### src/rtl/mips_ctrl_pkg.sv
// Shared encodings for the multi-cycle MIPS control unit:
// opcodes, ALU codes, mux selects and FSM states.
package mips_ctrl_pkg;

    localparam logic [5:0] OP_RTYPE = 6'b000000;
    localparam logic [5:0] OP_J     = 6'b000010;
    localparam logic [5:0] OP_BEQ   = 6'b000100;
    localparam logic [5:0] OP_BNE   = 6'b000101;
    localparam logic [5:0] OP_ADDI  = 6'b001000;
    localparam logic [5:0] OP_LW    = 6'b100011;
    localparam logic [5:0] OP_SUBI  = 6'b100111;
    localparam logic [5:0] OP_SW    = 6'b101011;
    localparam logic [5:0] OP_ANDI  = 6'b101111;
    localparam logic [5:0] OP_ORI   = 6'b110010;

    localparam logic [3:0] ALU_ADD   = 4'b0000;
    localparam logic [3:0] ALU_SUB   = 4'b0001;
    localparam logic [3:0] ALU_ADDI  = 4'b0010;
    localparam logic [3:0] ALU_SUBI  = 4'b0011;
    localparam logic [3:0] ALU_ANDI  = 4'b0101;
    localparam logic [3:0] ALU_ORI   = 4'b0111;
    localparam logic [3:0] ALU_RTYPE = 4'b1111;

    localparam logic [1:0] SRC_B_REG    = 2'd0;
    localparam logic [1:0] SRC_B_FOUR   = 2'd1;
    localparam logic [1:0] SRC_B_IMM    = 2'd2;
    localparam logic [1:0] SRC_B_IMM_SH = 2'd3;

    localparam logic [1:0] PC_SRC_ALU    = 2'd0;
    localparam logic [1:0] PC_SRC_ALUOUT = 2'd1;
    localparam logic [1:0] PC_SRC_JUMP   = 2'd2;

    typedef enum logic [2:0] {
        FETCH, DECODE, EXECUTE, MEM,
        WRITEBACK, BRANCH, JUMP, FAULT
    } state_t;

    typedef enum logic [3:0] {
        C_LW, C_SW, C_ADDI, C_SUBI, C_ANDI, C_ORI,
        C_BEQ, C_BNE, C_J, C_RTYPE, C_ILLEGAL
    } op_class_t;

endpackage

### src/rtl/multicycle_control_unit_mem_wait_timer.sv
// Counts consecutive not-ready memory cycles; flags the cycle on
// which the wait limit is reached while memory is still not ready.
module mem_wait_timer #(
    parameter int MEM_TIMEOUT = 15
) (
    input  logic clk,
    input  logic rst,
    input  logic waiting,
    input  logic ready,
    output logic expired
);

    localparam int CNT_W = $clog2(MEM_TIMEOUT + 1);

    logic [CNT_W-1:0] cnt;

    assign expired = waiting && !ready
                   && (cnt == CNT_W'(MEM_TIMEOUT));

    always_ff @(posedge clk or posedge rst) begin
        if (rst) begin
            cnt <= '0;
        end else if (waiting && !ready && !expired) begin
            cnt <= cnt + CNT_W'(1);
        end else begin
            cnt <= '0;
        end
    end

endmodule

### src/rtl/multicycle_control_unit.sv
// Multi-cycle MIPS control FSM: sequences each instruction through
// fetch/decode/execute/mem/writeback and drives datapath strobes.
module multicycle_control_unit
    import mips_ctrl_pkg::*;
#(
    parameter int OPCODE_W    = 6,
    parameter int ALU_OP_W    = 4,
    parameter int MEM_TIMEOUT = 15
) (
    input  logic                clk,
    input  logic                rst,
    input  logic [OPCODE_W-1:0] opcode,
    input  logic                mem_ready,
    output logic                pc_write,
    output logic                pc_write_cond,
    output logic                pc_write_cond_ne,
    output logic [1:0]          pc_src,
    output logic                i_or_d,
    output logic                mem_read,
    output logic                mem_write,
    output logic                ir_write,
    output logic                mdr_write,
    output logic                reg_dst,
    output logic                mem_to_reg,
    output logic                reg_write,
    output logic                alu_src_a,
    output logic [1:0]          alu_src_b,
    output logic [ALU_OP_W-1:0] alu_op,
    output logic                instr_done,
    output logic                illegal_op,
    output logic                fault
);

    state_t              state;
    logic [OPCODE_W-1:0] op_q;
    op_class_t           cls_q;
    op_class_t           cls_in;
    logic                waiting;
    logic                expired;

    function automatic op_class_t classify(
        input logic [OPCODE_W-1:0] op
    );
        case (op)
            OPCODE_W'(OP_LW):    return C_LW;
            OPCODE_W'(OP_SW):    return C_SW;
            OPCODE_W'(OP_ADDI):  return C_ADDI;
            OPCODE_W'(OP_SUBI):  return C_SUBI;
            OPCODE_W'(OP_ANDI):  return C_ANDI;
            OPCODE_W'(OP_ORI):   return C_ORI;
            OPCODE_W'(OP_BEQ):   return C_BEQ;
            OPCODE_W'(OP_BNE):   return C_BNE;
            OPCODE_W'(OP_J):     return C_J;
            OPCODE_W'(OP_RTYPE): return C_RTYPE;
            default:             return C_ILLEGAL;
        endcase
    endfunction

    assign cls_in  = classify(opcode);
    assign cls_q   = classify(op_q);
    assign waiting = (state == FETCH) || (state == MEM);

    mem_wait_timer #(
        .MEM_TIMEOUT(MEM_TIMEOUT)
    ) u_timer (
        .clk    (clk),
        .rst    (rst),
        .waiting(waiting),
        .ready  (mem_ready),
        .expired(expired)
    );

    always_ff @(posedge clk or posedge rst) begin
        if (rst) begin
            state <= FETCH;
            op_q  <= '0;
        end else begin
            unique case (state)
                FETCH: begin
                    if (mem_ready)    state <= DECODE;
                    else if (expired) state <= FAULT;
                end
                DECODE: begin
                    op_q <= opcode;
                    unique case (cls_in)
                        C_J:          state <= JUMP;
                        C_BEQ, C_BNE: state <= BRANCH;
                        C_ILLEGAL:    state <= FETCH;
                        default:      state <= EXECUTE;
                    endcase
                end
                EXECUTE: begin
                    if (cls_q == C_LW || cls_q == C_SW)
                        state <= MEM;
                    else
                        state <= WRITEBACK;
                end
                MEM: begin
                    if (mem_ready)
                        state <= (cls_q == C_LW) ? WRITEBACK : FETCH;
                    else if (expired)
                        state <= FAULT;
                end
                WRITEBACK, BRANCH, JUMP: state <= FETCH;
                FAULT:                   state <= FAULT;
            endcase
        end
    end

    // Gated by rst so strobes drop the instant reset is asserted.
    always_comb begin
        pc_write         = 1'b0;
        pc_write_cond    = 1'b0;
        pc_write_cond_ne = 1'b0;
        pc_src           = PC_SRC_ALU;
        i_or_d           = 1'b0;
        mem_read         = 1'b0;
        mem_write        = 1'b0;
        ir_write         = 1'b0;
        mdr_write        = 1'b0;
        reg_dst          = 1'b0;
        mem_to_reg       = 1'b0;
        reg_write        = 1'b0;
        alu_src_a        = 1'b0;
        alu_src_b        = SRC_B_REG;
        alu_op           = ALU_OP_W'(ALU_ADD);
        instr_done       = 1'b0;
        illegal_op       = 1'b0;
        fault            = 1'b0;
        if (!rst) begin
            unique case (state)
                FETCH: begin
                    mem_read  = 1'b1;
                    alu_src_b = SRC_B_FOUR;
                    ir_write  = mem_ready;
                    pc_write  = mem_ready;
                end
                DECODE: begin
                    alu_src_b  = SRC_B_IMM_SH;
                    illegal_op = (cls_in == C_ILLEGAL);
                end
                EXECUTE: begin
                    alu_src_a = 1'b1;
                    alu_src_b = SRC_B_IMM;
                    case (cls_q)
                        C_ADDI:  alu_op = ALU_OP_W'(ALU_ADDI);
                        C_SUBI:  alu_op = ALU_OP_W'(ALU_SUBI);
                        C_ANDI:  alu_op = ALU_OP_W'(ALU_ANDI);
                        C_ORI:   alu_op = ALU_OP_W'(ALU_ORI);
                        C_RTYPE: begin
                            alu_src_b = SRC_B_REG;
                            alu_op    = ALU_OP_W'(ALU_RTYPE);
                        end
                        default: alu_op = ALU_OP_W'(ALU_ADD);
                    endcase
                end
                MEM: begin
                    i_or_d = 1'b1;
                    if (cls_q == C_LW) begin
                        mem_read  = 1'b1;
                        mdr_write = mem_ready;
                    end else begin
                        mem_write  = 1'b1;
                        instr_done = mem_ready;
                    end
                end
                WRITEBACK: begin
                    reg_write  = 1'b1;
                    instr_done = 1'b1;
                    mem_to_reg = (cls_q == C_LW);
                    reg_dst    = (cls_q == C_RTYPE);
                end
                BRANCH: begin
                    alu_src_a        = 1'b1;
                    alu_op           = ALU_OP_W'(ALU_SUB);
                    pc_src           = PC_SRC_ALUOUT;
                    instr_done       = 1'b1;
                    pc_write_cond    = (cls_q == C_BEQ);
                    pc_write_cond_ne = (cls_q == C_BNE);
                end
                JUMP: begin
                    pc_src     = PC_SRC_JUMP;
                    pc_write   = 1'b1;
                    instr_done = 1'b1;
                end
                FAULT: fault = 1'b1;
            endcase
        end
    end

endmodule

### config.mk
export PLATFORM = ihp-sg13g2
export DESIGN_NAME = multicycle_control_unit
export DESIGN_NICKNAME = d
export VERILOG_FILES = /design/src/rtl/mips_ctrl_pkg.sv /design/src/rtl/multicycle_control_unit_mem_wait_timer.sv /design/src/rtl/multicycle_control_unit.sv
export SDC_FILE = /design/constraint.sdc
export NUM_CORES = 1
export LEC_CHECK = 0
export BUFFER_PORTS_ARGS = -buffer_cell sg13g2_buf_2
export CAP_MARGIN = 10
export CORE_UTILIZATION = 25
export CTS_CLUSTER_SIZE = 5
export DETAILED_ROUTE_END_ITERATION = 8
export GPL_TIMING_DRIVEN = 0
export PLACE_DENSITY_LB_ADDON = 0.2
export SYNTH_ARGS = -nofsm -noshare
export SYNTH_HDL_FRONTEND = slang
export SYNTH_SLANG_ARGS = --single-unit
export TNS_END_PERCENT = 30
### constraint.sdc
create_clock -name clk -period 1.37 [get_ports clk]
set_input_delay 0.137 -clock clk [delete_from_list [all_inputs] [get_ports clk]]
set_output_delay 0.137 -clock clk [all_outputs]
set_load 0.005 [all_outputs]
# --- Word-level counts from Yosys, hierarchy flattened ---
# Cells that the tools add are included.
classes:
  add_sub_neg: 1
  reduce_logical: 14
  mux: 52
  eq_ne: 38
op_table:
  columns: ["operator", "count"]
  rows:
  - ["$pmux W4 S10", 2]
  - ["$eq A6 B6 Y1 const B", 10]
  - ["$mux W1", 31]
  - ["$eq A4 B3 Y1 const B", 6]
  - ["$eq A6 B3 Y1 const B", 4]
  - ["$pmux W4 S5", 1]
  - ["$pmux W3 S6", 1]
  - ["$eq A4 B4 Y1 const B", 4]
  - ["$mux W3", 5]
  - ["$eq A3 B3 Y1 const B", 4]
  - ["$eq A6 B2 Y1 const B", 2]
  - ["$eq A6 B4 Y1 const B", 2]
  - ["$logic_not A6 Y1", 2]
  - ["$pmux W3 S3", 1]
  - ["$eq A4 B2 Y1 const B", 2]
  - ["$mux W4", 2]
  - ["$pmux W4 S2", 1]
  - ["$eq A3 B2 Y1 const B", 2]
  - ["$mux W2", 3]
  - ["$pmux W1 S2", 3]
  - ["$pmux W2 S3", 1]
  - ["$add A4 B1 Y4 const B", 1]
  - ["$eq A4 B1 Y1 const B", 1]
  - ["$logic_not A4 Y1", 1]
  - ["8 further kinds", 13]
totals:
  inputBits: 9
  reg_bits: 13
  wordCells: 108
  out_inout_bits: 23

# --- Depth between registers and ports, before layout ---
# Gate-level depths: netlist (run 1).
depth:
  word_depth: 7
  mapped_depth: 6
  mapped_depth_nobuf: 4

# --- By module ---
# A second synthesis (run 1) with hierarchy kept.
hier_totals:
  cells_unflattened: 133
  hier_area_um2: 1819.7
modules_own_cells:
  columns: ["module", "cells_per_inst", "area_each_um2", "n_inst", "seq_area_each_um2"]
  rows:
  - ["multicycle_control_unit", 116, 1505.8, 1, 440.9]
  - ["mem_wait_timer", 17, 313.9, 1, 196.0]

# --- Least setup slack after synthesis (run 1) ---
# Ideal clock, no wire load.
synth_timing:
  path_kind: "register to output"
  start: "register state[1]"
  end: "output port instr_done"
  path_buffers: 2
  slack_ps: 520
  t_required_ps: 1233
  t_arrival_ps: 713
  path_stages_with_launch: 7
  cell_sequence: "dfrbpq_1 -> buf_16 -> and2_2 -> buf_8 -> nand3_1 -> o21ai_1 -> and2_1"
synth_between:
  elab_chain_len: 4
  elab_cells_between_ends: 7
  classes_between: "eq/ne: 4; mux: 2; reduce/logical: 1"
synth_lines:
  columns: ["element", "line_no", "source"]
  rows:
  - ["from (decl)", "multicycle_control_unit.sv:34", "state_t state;"]
  - ["from (signal assigned)", "multicycle_control_unit.sv:100", "state <= (cls_q == C_LW) ? WRITEBACK : FETCH;"]
  - ["$eq A3 B3 Y1", "multicycle_control_unit.sv:131", "unique case (state)"]
  - ["$reduce_or A3 Y1 (no source line)", null, null]
  - ["$pmux W1 S2 *", "multicycle_control_unit.sv:131", null]
  - ["$mux W1 *", "multicycle_control_unit.sv:130", "if (!rst) begin"]
  - ["to (decl)", "multicycle_control_unit.sv:29", "output logic instr_done,"]
# Every way passes the cells marked *; elsewhere a longest branch is shown, timed or not.

# --- Worst setup path after layout (run 1) ---
layout_timing:
  start: "register op_q[2]"
  end: "output port alu_op[2]"
layout_between:
  elab_chain_len: 6
  elab_cells_between_ends: 19
  classes_between: "eq/ne: 14; mux: 4; reduce/logical: 1"
layout_lines:
  columns: ["element", "line_no", "source"]
  rows:
  - ["from (decl)", "multicycle_control_unit.sv:35", "logic [OPCODE_W-1:0] op_q;"]
  - ["from (signal assigned)", "multicycle_control_unit.sv:84", "op_q <= opcode;"]
  - ["$eq A6 B2 Y1, or another cell as far along", "multicycle_control_unit.sv:44", "case (op)"]
  - ["$pmux W4 S10 *", "multicycle_control_unit.sv:44", null]
  - ["$eq A4 B4 Y1, or another cell as far along", "multicycle_control_unit.sv:145", "case (cls_q)"]
  - ["$pmux W4 S5 *", "multicycle_control_unit.sv:145", null]
  - ["$pmux W4 S2 *", "multicycle_control_unit.sv:131", null]
  - ["$mux W4 *", "multicycle_control_unit.sv:130", null]
  - ["to (decl)", "multicycle_control_unit.sv:28", "output logic [ALU_OP_W-1:0] alu_op,"]
# Marked as above.

==> results of run 1 <==
## sequential cells by signal, summed over array words and instances, names as in the netlist
name,count
op_q,6
state,3
u_timer.cnt,4
## cell usage after synthesis, types with 3 or more instances
| cell | number |
|---|---|
| a21o_1 | 3 |
| a21oi_1 | 5 |
| a22oi_1 | 3 |
| and2_1 | 5 |
| and3_1 | 3 |
| buf_8 | 4 |
| dfrbpq_1 | 13 |
| inv_1 | 8 |
| mux2_1 | 5 |
| nand2_1 | 7 |
| nand2b_1 | 7 |
| nand3_1 | 5 |
| nand3b_1 | 3 |
| nor2_1 | 21 |
| nor2b_1 | 6 |
| nor3_1 | 4 |
| nor3_2 | 5 |
| o21ai_1 | 11 |
| or2_1 | 3 |
## final timing paths
check	start	end	slack [ns]	depth (start not counted)
setup / recovery	op_q[2]	alu_op[2]	0.12	6
hold / removal	opcode[3]	op_q[3]	0.18	2
setup reg to reg	state[1]	state[2]	0.29	7
hold reg to reg	u_timer.cnt[0]	u_timer.cnt[0]	0.32	1
max in group asynchronous	rst	op_q[0]	0.83	3
min in group asynchronous	rst	state[2]	0.46	3
## layer usage
layer   vias up  share of wire, %
Metal1      575                 -
Metal2      510                53
Metal4        0               1.7
Metal3       23                46
Metal5        -                 0
## per-stage QoR
stage / hold slack, ns / power (mW) / setup WS [ns] / instances
finish: 0.176 / 1.61 / 0.118 / 184
global placement: 0.299 / 1.41 / 0.351 / 172
CTS: 0.171 / 1.61 / 0.0280 / 184
floorplan: 0.260 / 1.25 / 0.520 / 142
detailed placement: 0.308 / 1.45 / 0.240 / 180
global route: 0.170 / 1.72 / -0.00746 / 184
## timing repair
item,4_1_cts,5_1_grt
gates resized for setup,0,6
endpoints found under the hold margin,0,0
setup endpoints to repair,0,8
## cells by family after synthesis
kind of cell / after synthesis
compound gates: 22
flops: 13
mux: 5
xor+xnor: 3
simple gates: 83
buf+inv: 16
## power by group through the flow
stage	sequential (mW)	combinational, mW	clock [mW]
after floorplan	0.774	0.480	0
after global placement	0.795	0.615	0
after detailed placement	0.802	0.645	0
after CTS	0.794	0.649	0.170
after global routing	0.808	0.722	0.187
final	0.795	0.650	0.165
## cell type report
type	instances	area (µm²)
fillers	536	5350
clock inverters	1	5.44
repair buffers	38	336
flip-flops and latches	13	639
plain buffers	6	154
clock buffers	3	43.5
multi-input cells	113	1170
inverters	10	61.7
==> results.py, run 1 <==
metrics = {
    "run_status": {
        "status": "finished, final reports clean",
    },
    "pwr": {
        "peakVddDrop_mv": 4.39,
        "p_comb_share_pct": 40.4,
        "power_switching_share_pct": 31.4,
        "clock_power_share_pct": 10.2,
        "power_density_nw_per_um2": 667,
        "leakage_nw": 345,
        "p_seq_share_pct": 49.4,
        "intPower_mw": 1.10,
        "switchingPower_mw": 0.505,
    },
    "layout": {
        "nets": 194,
        "syn2layout_area_growth_pct": 19.6,
        "fin_area_um2": 2410,
        "drive_gt1_share_pct": 33.2,
        "antenna_cells": 0,
        "final_util_pct": 31.1,
        "final_common_cell": "buf_2",
        "final_cell_mix": "buf_2, nor2_1, dfrbpq_1",
    },
    "detailed_routing": {
        "first_iter_violations": 39,
        "drc": 0,
        "wl_per_cell_um": 24.1,
        "wl_um": 4440,
        "wl_metal2_um": 2330,
        "wl_metal4_um": 74,
        "wl_metal3_um": 2030,
        "firstDrtPassIters": 4,
        "num_vias": 1108,
        "postRouteAntennaNets": 0,
        "viasPerCell": 6.02,
    },
    "timing": {
        "drv_fanout": 0,
        "clock_skew_ns": 0.00316,
        "post-route-min-period_ns": 1.25,
        "slew_viol_final": 0,
        "worst_pin_slew_ns": 0.241,
        "rsz0062_at_grt": "yes",
        "max_slew_margin_pct": 90.4,
        "fin_crit_sh_pct": 91.4,
        "hold_violations": 0,
        "setup-violations-final": 0,
        "max_freq_ghz": 0.799,
        "setup_tns_ns": 0,
    },
    "die": {
        "num_rows": 23,
        "die_x_um": 125,
        "start_util_pct": 26.0,
        "ios": 32,
        "die_height_um": 125,
        "dieArea_um2": 15600,
        "core_um2": 7760,
        "tapCellCount": 0,
    },
    "synth": {
        "seq_area_frac_synth_pct": 31.6,
        "synth_top_area_share_pct": 31.6,
        "synth_simple_gate_area_share_pct": 40.4,
        "synth.avg_cell_area_um2": 14.2,
        "synth_comb_area_leader": "simple AND/OR/NAND/NOR gates",
        "muxShareOfSynthArea_pct": 4.50,
        "syn_area_um2": 2020,
        "synth_compound_area_share_pct": 10.7,
        "synth_fp_nets": 151,
        "synth_xor_area_share_pct": 2.16,
        "synthTopCellsByArea": "dfrbpq_1, nor2_1, o21ai_1, buf_8, mux2_1",
        "yosys_warnings": 1,
        "synthFlopType": "dfrbpq_1",
        "ys_ff_latch": 13,
        "yosysUniqueCellTypes": 34,
        "synthCells": 142,
        "synth_top_area_cell": "dfrbpq_1",
    },
    "critical_path": {
        "slowest_delay_ns": 0.18,
        "cp_num_buf_inv": 3,
        "crit_fanout": 8,
        "cpMaxStageDelayCell": "dfrbpq_1",
        "worst_setup_path_end_kind": "output pin",
        "critPathKind": "flip-flop to output pin",
        "path_delay_family": "buffers and inverters",
        "arrival_ns": 1.12,
        "cp-start-kind": "flip-flop",
        "cp_cell_sequence": "buf_4, buf_1, nand4_1, or2_1, a21oi_1, buf_2",
        "cp.required_ns": 1.23,
    },
    "global_routing": {
        "use_metal4_pct": 0,
        "grt_pass1_wl_um": 7260,
        "grt_usage_pct": 4.03,
        "grt_max_degree": 9,
        "grt_pass1_vias": 1134,
        "grt_use_metal2_pct": 10.6,
        "grt_overflow_total": 0,
        "grtUsagemetal3_pct": 6.15,
        "grt.busiest_layer": "Metal2",
        "antenna_found_initial": 0,
    },
    "clock_network": {
        "clkLatencyLatePin_ns": 0.17,
        "post-cts-setup-buffer-count": 0,
        "ctsHoldBuffers": 0,
        "htreeDepth": 1,
        "clkTransAtPathRegs_ns": 0.05,
        "cts_tree": "built",
        "clock_path_buffers": 2,
        "cts.sinks": 13,
        "cts-root-buf": "buf_4",
        "numCtsBuffers": 3,
    },
    "job": {
        "cap_violations": 0,
    },
    "placed_design": {
        "dp_hpwl_um": 3690,
        "gp_congestion": 0.468,
        "io_buffers": 30,
        "place_area_um2": 2350,
    },
    "min_path": {
        "hold_path_class": "input port to flip-flop",
    },
}
No activity file was read; power rests on OpenSTA's default activity.
==> run 2, diff against run 1 <==
--- a/config.mk
+++ b/config.mk
@@ -11,7 +11,6 @@
 export CTS_CLUSTER_SIZE = 5
 export DETAILED_ROUTE_END_ITERATION = 8
 export GPL_TIMING_DRIVEN = 0
-export PLACE_DENSITY_LB_ADDON = 0.2
 export SYNTH_ARGS = -nofsm -noshare
 export SYNTH_HDL_FRONTEND = slang
 export SYNTH_SLANG_ARGS = --single-unit
==> run 2 against run 1 <==
Compared with the run above:
- first-iteration DRC count up 21%
- die area unchanged
- routed wire length down 7.1%
- fmax up 0.78%
- cell count unchanged
- critical path type unchanged
- largest cell class unchanged
- highest routed layer unchanged
==> results.py, run 2 (synthesis gave the netlist of run 1 again) <==
metrics = {
    "layout": {
        "drive_gt1_share_pct": 33.7,
        "antenna_cells": 0,
        "syn2layout_area_growth_pct": 19.8,
        "seqCellArea_um2": 639,
        "largest_reg_flops": 6,
        "nets": 194,
        "n_fill_cell": 543,
        "final_common_cell": "buf_2",
        "reg.largest.list": "op_q: 6 flops, u_timer.cnt: 4 flops, state: 3 flops",
        "final_cell_mix": "buf_2, nor2_1, dfrbpq_1",
        "multi_input_area_um2": 1180,
        "fin_area_um2": 2420,
        "top_register": "op_q",
    },
    "job": {
        "cap_violations": 0,
    },
    "critical_path": {
        "arrival_ns": 1.11,
        "critPathKind": "flip-flop to output pin",
        "worst_setup_path_end_kind": "output pin",
        "crit_fanout": 8,
        "cp.required_ns": 1.23,
        "cp-start-kind": "flip-flop",
    },
    "timing": {
        "clock_skew_ns": 0.00423,
        "max_freq_ghz": 0.805,
        "rsz0062_at_grt": "no",
        "max_slew_margin_pct": 90.9,
        "setup_tns_ns": 0,
        "drv_fanout": 0,
        "hold_violations": 0,
        "post-route-min-period_ns": 1.24,
        "slew_viol_final": 0,
        "worst_pin_slew_ns": 0.229,
        "fin_crit_sh_pct": 90.7,
        "hold_slack_ns": 0.168,
        "setup-violations-final": 0,
    },
    "placed_design": {
        "gp_congestion": 0.469,
        "place_area_um2": 2350,
        "dp_hpwl_um": 3410,
        "io_buffers": 30,
    },
    "clock_network": {
        "cts.sinks": 13,
        "cts_tree": "built",
        "clock_path_buffers": 2,
        "ctsHoldBuffers": 0,
        "clkTransAtPathRegs_ns": 0.04,
        "htreeDepth": 1,
        "numCtsBuffers": 3,
        "post-cts-setup-buffer-count": 0,
        "cts-root-buf": "buf_4",
        "clkLatencyLatePin_ns": 0.18,
    },
    "die": {
        "dieArea_um2": 15600,
        "start_util_pct": 26.0,
        "num_rows": 23,
        "die_height_um": 125,
        "tapCellCount": 0,
        "core_um2": 7760,
        "die_x_um": 125,
        "ios": 32,
    },
    "global_routing": {
        "grt_pass1_wl_um": 6490,
        "grt_pass1_vias": 1073,
        "grt_overflow_total": 0,
        "grt_max_degree": 9,
        "antenna_found_initial": 0,
        "grt_usage_pct": 3.64,
    },
    "pwr": {
        "peakVddDrop_mv": 2.37,
        "leakage_nw": 344,
        "power_density_nw_per_um2": 661,
    },
    "run_status": {
        "status": "finished, final reports clean",
    },
    "detailed_routing": {
        "drc": 0,
        "num_vias": 1042,
        "wl_per_cell_um": 22.4,
        "first_iter_violations": 47,
        "firstDrtPassIters": 4,
        "wl_um": 4120,
        "postRouteAntennaNets": 0,
        "viasPerCell": 5.66,
    },
    "min_path": {
        "hold_path_class": "input port to flip-flop",
    },
}
run 2: routing by layer:
metal / GRT usage [%] / up-vias / routed length (µm)
Metal1: - / 572 / -
Metal2: 9.60 / 464 / 2200
Metal3: 5.48 / 6 / 1840
Metal4: 0 / 0 / 75
Metal5: 0 / - / 0
run 2: through the flow:
| step | util, % | power (mW) | setup slack, ns | cells |
|---|---|---|---|---|
| 2_1_floorplan | - | 1.25 | 0.520 | 142 |
| 6_report | 31.1 | 1.60 | 0.127 | 184 |
| 3_3_place_gp | 29.5 | 1.40 | 0.327 | 172 |
| 4_1_cts | 30.9 | 1.60 | 0.0296 | 184 |
| 3_5_place_dp | 30.2 | 1.44 | 0.241 | 180 |
| 5_1_grt | 31.1 | 1.70 | 0.0134 | 184 |
run 2: final cells by class:
cell class | count | area share, %
clock inverters | 1 | 0.225
flip-flops and latches | 13 | 26.4
repair buffers | 38 | 13.9
multi-input cells | 113 | 48.7
inverters | 10 | 2.55
plain buffers | 6 | 6.38
clock buffers | 3 | 1.80
run 2: worst paths after layout:
check                                       to  slack [ns]  cells after the start           start
worst min-delay path                   op_q[3]        0.17                      2       opcode[3]
worst max-delay path              alu_src_b[1]        0.13                      7         op_q[2]
max in group asynchronous       u_timer.cnt[0]        0.87                      3             rst
worst max register to register        state[2]        0.29                      7        state[1]
worst min register to register  u_timer.cnt[0]        0.32                      1  u_timer.cnt[0]
min in group asynchronous              op_q[2]        0.43                      3             rst
run 2: critical path: stages (launching register included):
cell      delay [ns]
dfrbpq_1        0.18
buf_4           0.07
buf_1           0.15
nor3_2          0.14
nand2_1         0.11
nor2b_1         0.10
a21o_1          0.10
buf_2           0.08
run 2: repair_timing:
| item | CTS | global route |
|---|---|---|
| endpoints found under the hold margin | 0 | 0 |
| setup endpoints to repair | 0 | 5 |
| gates resized for setup | 0 | 7 |
run 2: power by group:
group          switching [mW]  total, mW  internal, mW
sequential             0.0975      0.791         0.693
clock                  0.0800      0.163        0.0830
combinational           0.313      0.643         0.330
==> run 3, diff against run 2 <==
--- a/config.mk
+++ b/config.mk
@@ -7,7 +7,7 @@
 export LEC_CHECK = 0
 export BUFFER_PORTS_ARGS = -buffer_cell sg13g2_buf_2
 export CAP_MARGIN = 10
-export CORE_UTILIZATION = 25
+export CORE_UTILIZATION = 30
 export CTS_CLUSTER_SIZE = 5
 export DETAILED_ROUTE_END_ITERATION = 8
 export GPL_TIMING_DRIVEN = 0
==> run 3 against run 2 <==
Compared with the run above:
- non-clock buffer count is the same
- count of clock-buffer cells in the layout unchanged
- sequential cell count did not move
- sequential power barely moved
- highest routed layer unchanged
- critical path depth decreased by 1
- core utilization grew 6.1 points
- hold slack better by 0.0064 ns
==> results.py, run 3 (synthesis gave the netlist of run 1 again) <==
metrics = {
    "run_status": {
        "status": "finished, final reports clean",
    },
    "clock_network": {
        "clock_path_buffers": 2,
        "htreeDepth": 1,
        "clkLatencyLatePin_ns": 0.17,
        "cts_tree": "built",
        "cts-root-buf": "buf_4",
        "numCtsBuffers": 3,
        "clkTransAtPathRegs_ns": 0.04,
        "cts.sinks": 13,
    },
    "die": {
        "dieArea_um2": 13700,
        "num_rows": 21,
        "tapCellCount": 0,
        "start_util_pct": 31.1,
        "ios": 32,
        "die_x_um": 117,
        "die_height_um": 117,
        "core_um2": 6480,
    },
    "timing": {
        "worst_pin_slew_ns": 0.246,
        "hold_violations": 0,
        "slew_viol_final": 0,
        "max_freq_ghz": 0.810,
        "hold_slack_ns": 0.175,
        "fin_crit_sh_pct": 90.2,
        "rsz0062_at_grt": "no",
        "drv_fanout": 0,
        "max_slew_margin_pct": 90.2,
        "setup_tns_ns": 0,
        "setup-violations-final": 0,
        "post-route-min-period_ns": 1.24,
        "clock_skew_ns": 0.00294,
    },
    "detailed_routing": {
        "wl_per_cell_um": 21.5,
        "first_iter_violations": 25,
        "viasPerCell": 5.68,
        "wl_um": 3960,
        "num_vias": 1046,
        "firstDrtPassIters": 4,
        "drc": 0,
        "postRouteAntennaNets": 0,
    },
    "global_routing": {
        "grt_pass1_vias": 1117,
        "grt_overflow_total": 0,
        "grt_max_degree": 9,
        "grt_pass1_wl_um": 6410,
        "antenna_found_initial": 0,
        "grt_usage_pct": 4.03,
    },
    "min_path": {
        "hold_end": "op_q[3]",
        "hp-start": "opcode[3]",
        "hold_path_class": "input port to flip-flop",
        "min_path_cells": 2,
    },
    "pwr": {
        "leakage_nw": 264,
        "power_switching_share_pct": 30.5,
        "peakVddDrop_mv": 1.42,
        "p_total_mw": 1.59,
        "power_density_nw_per_um2": 659,
        "p_comb_share_pct": 40.1,
        "p_seq_share_pct": 49.8,
        "switchingPower_mw": 0.485,
        "intPower_mw": 1.11,
        "clock_power_share_pct": 10.1,
    },
    "critical_path": {
        "arrival_ns": 1.10,
        "reg2regPathDepth": 7,
        "reg2reg_to": "state[2]",
        "critPathKind": "flip-flop to output pin",
        "cp-start-kind": "flip-flop",
        "crit_fanout": 8,
        "r2r_start": "state[1]",
        "r2r_slack_ns": 0.27,
        "cp.required_ns": 1.23,
        "worst_setup_path_end_kind": "output pin",
    },
    "placed_design": {
        "dp_hpwl_um": 3250,
        "place_inst": 180,
        "place_area_um2": 2350,
        "gp_congestion": 0.477,
        "io_buffers": 30,
    },
    "layout": {
        "final_cell_mix": "buf_2, nor2_1, dfrbpq_1",
        "nets": 194,
        "top_register": "op_q",
        "syn2layout_area_growth_pct": 19.6,
        "fin_area_um2": 2410,
        "reg.largest.list": "op_q: 6 flops, u_timer.cnt: 4 flops, state: 3 flops",
        "final_common_cell": "buf_2",
        "stdcell_count": 184,
        "antenna_cells": 0,
        "drive_gt1_share_pct": 33.2,
        "largest_reg_flops": 6,
    },
    "job": {
        "cap_violations": 0,
    },
}
-- run 3: what timing repair did --
action | CTS | global route
gates resized for setup | 0 | 6
setup endpoints to repair | 0 | 9
hold buffers | 0 | 0
hold endpoints to repair | 0 | 0
setup buffers | 0 | 0
-- run 3: cell type report --
cell class,instances,area [µm²]
fill,441,4060
multi-input combinational,113,1170
sequential,13,639
timing repair buffer,38,336
buffer,6,154
inverter,10,61.7
clock buffer,3,43.5
clock inverter,1,5.44
-- run 3: metrics by stage --
stage	utilization, %	setup slack, ns
floorplan	-	0.520
global placement	35.4	0.341
detailed placement	36.2	0.226
CTS	37.0	0.0176
global route	37.3	0.0126
finish	37.3	0.135
-- run 3: how the worst max path moves through the flow --
stage                     depth (start not counted)  slack (ns)                to  startpoint
after floorplan                                   6        0.52        instr_done    state[1]
after global placement                            5        0.34          mem_read     op_q[0]
after detailed placement                          7        0.23      alu_src_b[1]    state[1]
after CTS                                         7        0.02      alu_src_b[1]    state[1]
after global routing                              7        0.01  pc_write_cond_ne    state[2]
final                                             6        0.13         alu_op[2]     op_q[2]
-- run 3: power groups by stage --
stage          logic [mW]  registers [mW]  clock network [mW]
6_report            0.639           0.792               0.160
5_1_grt             0.716           0.804               0.178
4_1_cts             0.634           0.790               0.165
3_5_place_dp        0.631           0.796                   0
3_3_place_gp        0.604           0.797                   0
2_1_floorplan       0.480           0.774                   0
-- run 3: routing by layer --
layer	track usage (%)	vias up	wire [µm]
Metal2	9.87	463	2100
Metal5	0	-	0
Metal3	6.55	11	1790
Metal1	-	572	-
Metal4	0.104	0	69
-- run 3: worst max-delay path: stages (launching register included) --
cell and delay [ns]:
dfrbpq_1 0.18, buf_4 0.09, buf_1 0.17, nand4_1 0.18, or2_1 0.14, a21oi_1 0.08
buf_2 0.09
